### config.mk
export PLATFORM = asap7
export DESIGN_NAME = clkdiv_sync
export DESIGN_NICKNAME = d
export VERILOG_FILES = /design/src/rtl/clkdiv_sync.sv
export SDC_FILE = /design/constraint.sdc
export NUM_CORES = 1
export LEC_CHECK = 0
export BUFFER_PORTS_ARGS = -buffer_cell BUFx2_ASAP7_75t_R
export CAP_MARGIN = 20
export CORE_MARGIN = 1.2
export CORE_UTILIZATION = 35
export CORNER = BC
export CTS_BUF_LIST = BUFx16f_ASAP7_75t_R
export CTS_CLUSTER_SIZE = 25
export DETAILED_ROUTE_END_ITERATION = 6
export MAX_ROUTING_LAYER = M5
export PLACE_DENSITY = 0.61
export SLEW_MARGIN = 10
export SYNTH_ARGS = -nofsm -noshare
export SYNTH_HDL_FRONTEND = slang
export SYNTH_SLANG_ARGS = --single-unit
export TNS_END_PERCENT = 5
### constraint.sdc
# times in ps, capacitances in fF
create_clock -name clk -period 250 [get_ports clk]
set_input_delay 25 -clock clk [delete_from_list [all_inputs] [get_ports clk]]
set_output_delay 25 -clock clk [all_outputs]
set_load 0.5 [all_outputs]
### src/rtl/clkdiv_sync.sv
// clkdiv_sync: NCH independent clock-enable strobe generators driven by one system clock.
// No derived clocks are produced. Each channel has a runtime-programmable divisor and can
// optionally cascade off the strobe of the previous channel for chained division.
// Latency: tick_o is registered, so it is high in the cycle after the edge where the channel reloaded.
// Backpressure: none; en freezes every counter and sync realigns all channels to count 0.
// Optional feature macro: CLKDIV_SYNC_PHASE_EN adds 50% duty phase_o toggles; otherwise phase_o is tied to 0.
// Ports:
//   clk, rst (synchronous, active-high), en (global count enable), sync (realign request),
//   div_i (NCH*DIVW packed divisors), div_load (per-channel divisor capture), casc (cascade select,
//   bit 0 ignored), tick_o (one-cycle strobes), phase_o (toggle outputs).
module clkdiv_sync #(
  parameter int NCH     = 4,
  parameter int DIVW    = 16,
  parameter int DIV_RST = 0
) (
  input  logic                 clk,
  input  logic                 rst,
  input  logic                 en,
  input  logic                 sync,
  input  logic [NCH*DIVW-1:0]  div_i,
  input  logic [NCH-1:0]       div_load,
  input  logic [NCH-1:0]       casc,
  output logic [NCH-1:0]       tick_o,
  output logic [NCH-1:0]       phase_o
);

  logic [DIVW-1:0] r_div [NCH];
  logic [DIVW-1:0] r_cnt [NCH];
  logic [NCH-1:0]  r_tick;
  logic [NCH-1:0]  w_adv;
  logic [NCH-1:0]  w_stb;

  // The strobe ripples combinationally from channel 0 upward: a cascaded channel only
  // advances in the same cycle its predecessor reloads. The chain is carried in a local
  // variable so each output bit is written but never read back inside this block.
  always_comb begin
    logic v_carry;
    logic v_adv;
    logic v_stb;
    w_adv   = '0;
    w_stb   = '0;
    v_carry = 1'b0;
    for (int i = 0; i < NCH; i++) begin
      v_adv    = en & ((i == 0) | ~casc[i] | v_carry);
      v_stb    = v_adv & (r_cnt[i] == '0);
      w_adv[i] = v_adv;
      w_stb[i] = v_stb;
      v_carry  = v_stb;
    end
  end

  always_ff @(posedge clk) begin
    if (rst) begin
      for (int i = 0; i < NCH; i++) begin
        r_div[i] <= DIVW'(DIV_RST);
        r_cnt[i] <= '0;
      end
      r_tick <= '0;
    end else begin
      // A load only replaces the divisor; the count in flight is untouched, so the new
      // value first applies at the following reload (a same-edge reload sees the old value).
      for (int i = 0; i < NCH; i++) begin
        if (div_load[i]) begin
          r_div[i] <= div_i[i*DIVW +: DIVW];
        end
      end
      if (sync) begin
        for (int i = 0; i < NCH; i++) begin
          r_cnt[i] <= '0;
        end
        r_tick <= '0;
      end else begin
        for (int i = 0; i < NCH; i++) begin
          if (w_stb[i]) begin
            r_cnt[i]  <= r_div[i];
            r_tick[i] <= 1'b1;
          end else if (w_adv[i]) begin
            r_cnt[i]  <= r_cnt[i] - DIVW'(1);
            r_tick[i] <= 1'b0;
          end else begin
            r_tick[i] <= 1'b0;
          end
        end
      end
    end
  end

  assign tick_o = r_tick;

`ifdef CLKDIV_SYNC_PHASE_EN
  logic [NCH-1:0] r_phase;

  always_ff @(posedge clk) begin
    if (rst || sync) begin
      r_phase <= '0;
    end else begin
      r_phase <= r_phase ^ w_stb;
    end
  end

  assign phase_o = r_phase;
`else
  assign phase_o = '0;
`endif

endmodule
==> flow_summary.ini <==
[final_layout]
fillers = 1387
final_nets = 961
num_antenna_cells = 0
drive_gt1_share_pct = 36.6
most-common-layout-cells = DFFHQNx1, OA21x2, BUFx2, NAND2x1, NOR2x1
final_common_cell = DFFHQNx1
instances_no_fill = 1020
syn_to_final_growth_pct = 19.2
final_cell_area_um2 = 117

[yosys]
ys_types = 35
synth_area_leader_cell = DFFHQNx1
syn_area_um2 = 98.1
yosysSeqAreaShare_pct = 39.3
yosysWarnings = 1
syn_area_per_cell_um2 = 0.128
syn_inst = 768
ys_ff_latch = 132
synth_ff_type = DFFHQNx1
synthArstFlopShare_pct = 0
ys_top_cells_by_area = DFFHQNx1, OA21x2, NAND2x1
synth_top_area_share_pct = 39.3

[timing]
final-setup-viol-count = 0
hold_violations = 0
fin_skew_ps = 7.27
rsz0062_at_grt = false
worstMarginPinSlew_ps = 143
max_freq_ghz = 4.11
slew_headroom_pct = 55.2
period_share_pct = 97.3
slew_viol_final = 0
fin_crit_ps = 243

[worst_setup_path]
cpPeakStageDelay_ps = 44
arrival_ps = 273
reg2reg_depth = 8
path_class = reg -> reg
crit_path_top_delay_cell = AND5x1
path_cells = AND5x1 -> AND3x1 -> AND2x2 -> OA211x2 -> AOI21x1 -> BUFx6f -> OA21x2 -> OAI22x1
endpoint_kind = flop
required_ps = 280
path_max_fanout = 16
start_kind = flop

[worst_hold_path]
min_path_cells = 4
hp-class = in -> reg

[die]
io_pins = 84
die-area_um2 = 366
fp.dieH_um = 19.1
core_um2 = 275
rows = 61
initial_core_util_pct = 35.7
die_width_um = 19.1

[clock_tree]
h-tree-depth = 4
cts_root_buf = BUFx16f
clk_latency_ps = 49
cts_tree = built
cts.clk_slew.worst_paths_ps = 11
cts_setup_buffers = 0
cts_buffers = 17
cts_sinks = 132
cts.path.max_buffers = 2

[global_route]
grt_pass1_vias = 6412
grt_pass1_wl_mm = 3.00
grt_overflow = 0
grt_usage_pct = 8.09
grt_start_max_net_pins = 46

[detailed_routing]
detail_route.wl_per_cell_um = 1.80
dr_wl_m3_um = 857
wl_m4_um = 95
vias = 6750
viasPerCell = 6.62
wl_m2_um = 823
ant_nets = 0
dr.pass1.iters = 3
routed.top_layer = M5
drt-initial-drc-count = 115
drt_wl_total_mm = 1.84
remaining_drc_errors = 0

[pwr]
leakagePower_nw = 77.5
vdd_ir_drop_max_uv = 16500
total_power_w = 0.00569
cellPowerDensity_mw_per_mm2 = 48700

[placement]
gp_congestion = 0.584
hpwl_mm = 1.35
port_buffers = 78
dp_cells = 970
post_dp_cell_area_um2 = 108

[flow_run]
drv_cap = 0

[run_status]
status = finished clean
-- metal layers --
layer / track usage (%) / vias up
M7: - / -
M6: - / 0
M5: 1.96 / 0
M4: 1.84 / 59
M3: 11.9 / 210
M2: 14.8 / 3610
M1: - / 2871
-- kinds of logic (layout without fill, tap and decap cells) --
logic type / count (synthesis) / count (layout) / share of synthesized area (%)
AOI/OAI and AO/OA: 249 / 249 / 27.4
and+or+nand+nor: 287 / 287 / 26.7
other: 1 / 4 / 0.0446
xor gates and xnor gates: 2 / 2 / 0.342
DFF: 132 / 132 / 39.3
buffers and inverters: 97 / 224 / 6.28
-- timing repair --
item                                   4_1_cts  5_1_grt
gates resized for setup                      0        0
hold buffers                                18        0
endpoints found under the hold margin       18        0
-- worst paths after layout --
| kind | slack, ps | endpoint | start |
|---|---|---|---|
| min reg2reg | 30 | r_cnt[2][1] | r_div[2][1] |
| max reg2reg | 7 | r_cnt[3][7] | r_cnt[2][4] |
| min | 4 | r_div[0][5] | div_i[5] |
| max | 7 | r_cnt[3][7] | r_cnt[2][4] |
-- through the flow --
stage / util, % / TNS [ps] / hold slack [ps] / setup slack (ps)
4_1_cts: 42.5 / 0 / 0.685 / 5.53
5_1_grt: 42.5 / 0 / 0.442 / 0.0869
3_5_place_dp: 39.3 / 0 / 34.8 / 10.5
6_report: 42.5 / 0 / 3.51 / 6.87
3_3_place_gp: 39.3 / 0 / 34.5 / 11.6
2_1_floorplan: - / -39.2 / 33.8 / -5.10
-- state kept, by name, summed over array words and instances (netlist names) --
name and flops:
r_cnt 64, tick_o 4, r_div 64
-- layout make-up --
cell class	instances	area (um^2)	share of cell area, %
clock buffers	20	6.42	5.49
clock inverters	12	1.27	1.08
inverters	48	2.10	1.80
multi-input cells	538	53.4	45.6
flip-flops and latches	132	38.5	32.9
well taps	122	3.56	3.04
tie cells	4	0.175	0.150
repair buffers	144	11.5	9.88
-- power by group --
part / internal (W) / total (W) / switching [W]
Sequential: 0.00111 / 0.00127 / 0.000152
Clock: 0.000757 / 0.00118 / 0.000423
Combinational: 0.00161 / 0.00325 / 0.00164
-- cells in the mapped netlist, types with 6 or more instances --
cell type	count
BUFx2	40
OA21x2	100
OAI22x1	14
OA211x2	8
OAI21x1	36
DFFHQNx1	132
AND2x2	19
AO221x1	6
AOI21x1	10
AND3x1	39
NAND2x1	90
BUFx6f	6
OR2x2	9
NOR2x1	83
AO21x1	58
OR3x1	8
INVx1	48
AND4x1	23
-- critical path: cells and delay by family, from the launching register on --
kind,cells,cell delay [ps]
buf+inv,1,19
compound gates,4,64
flops,1,43
simple gates,3,95
Power figures use the tool's default switching activity.
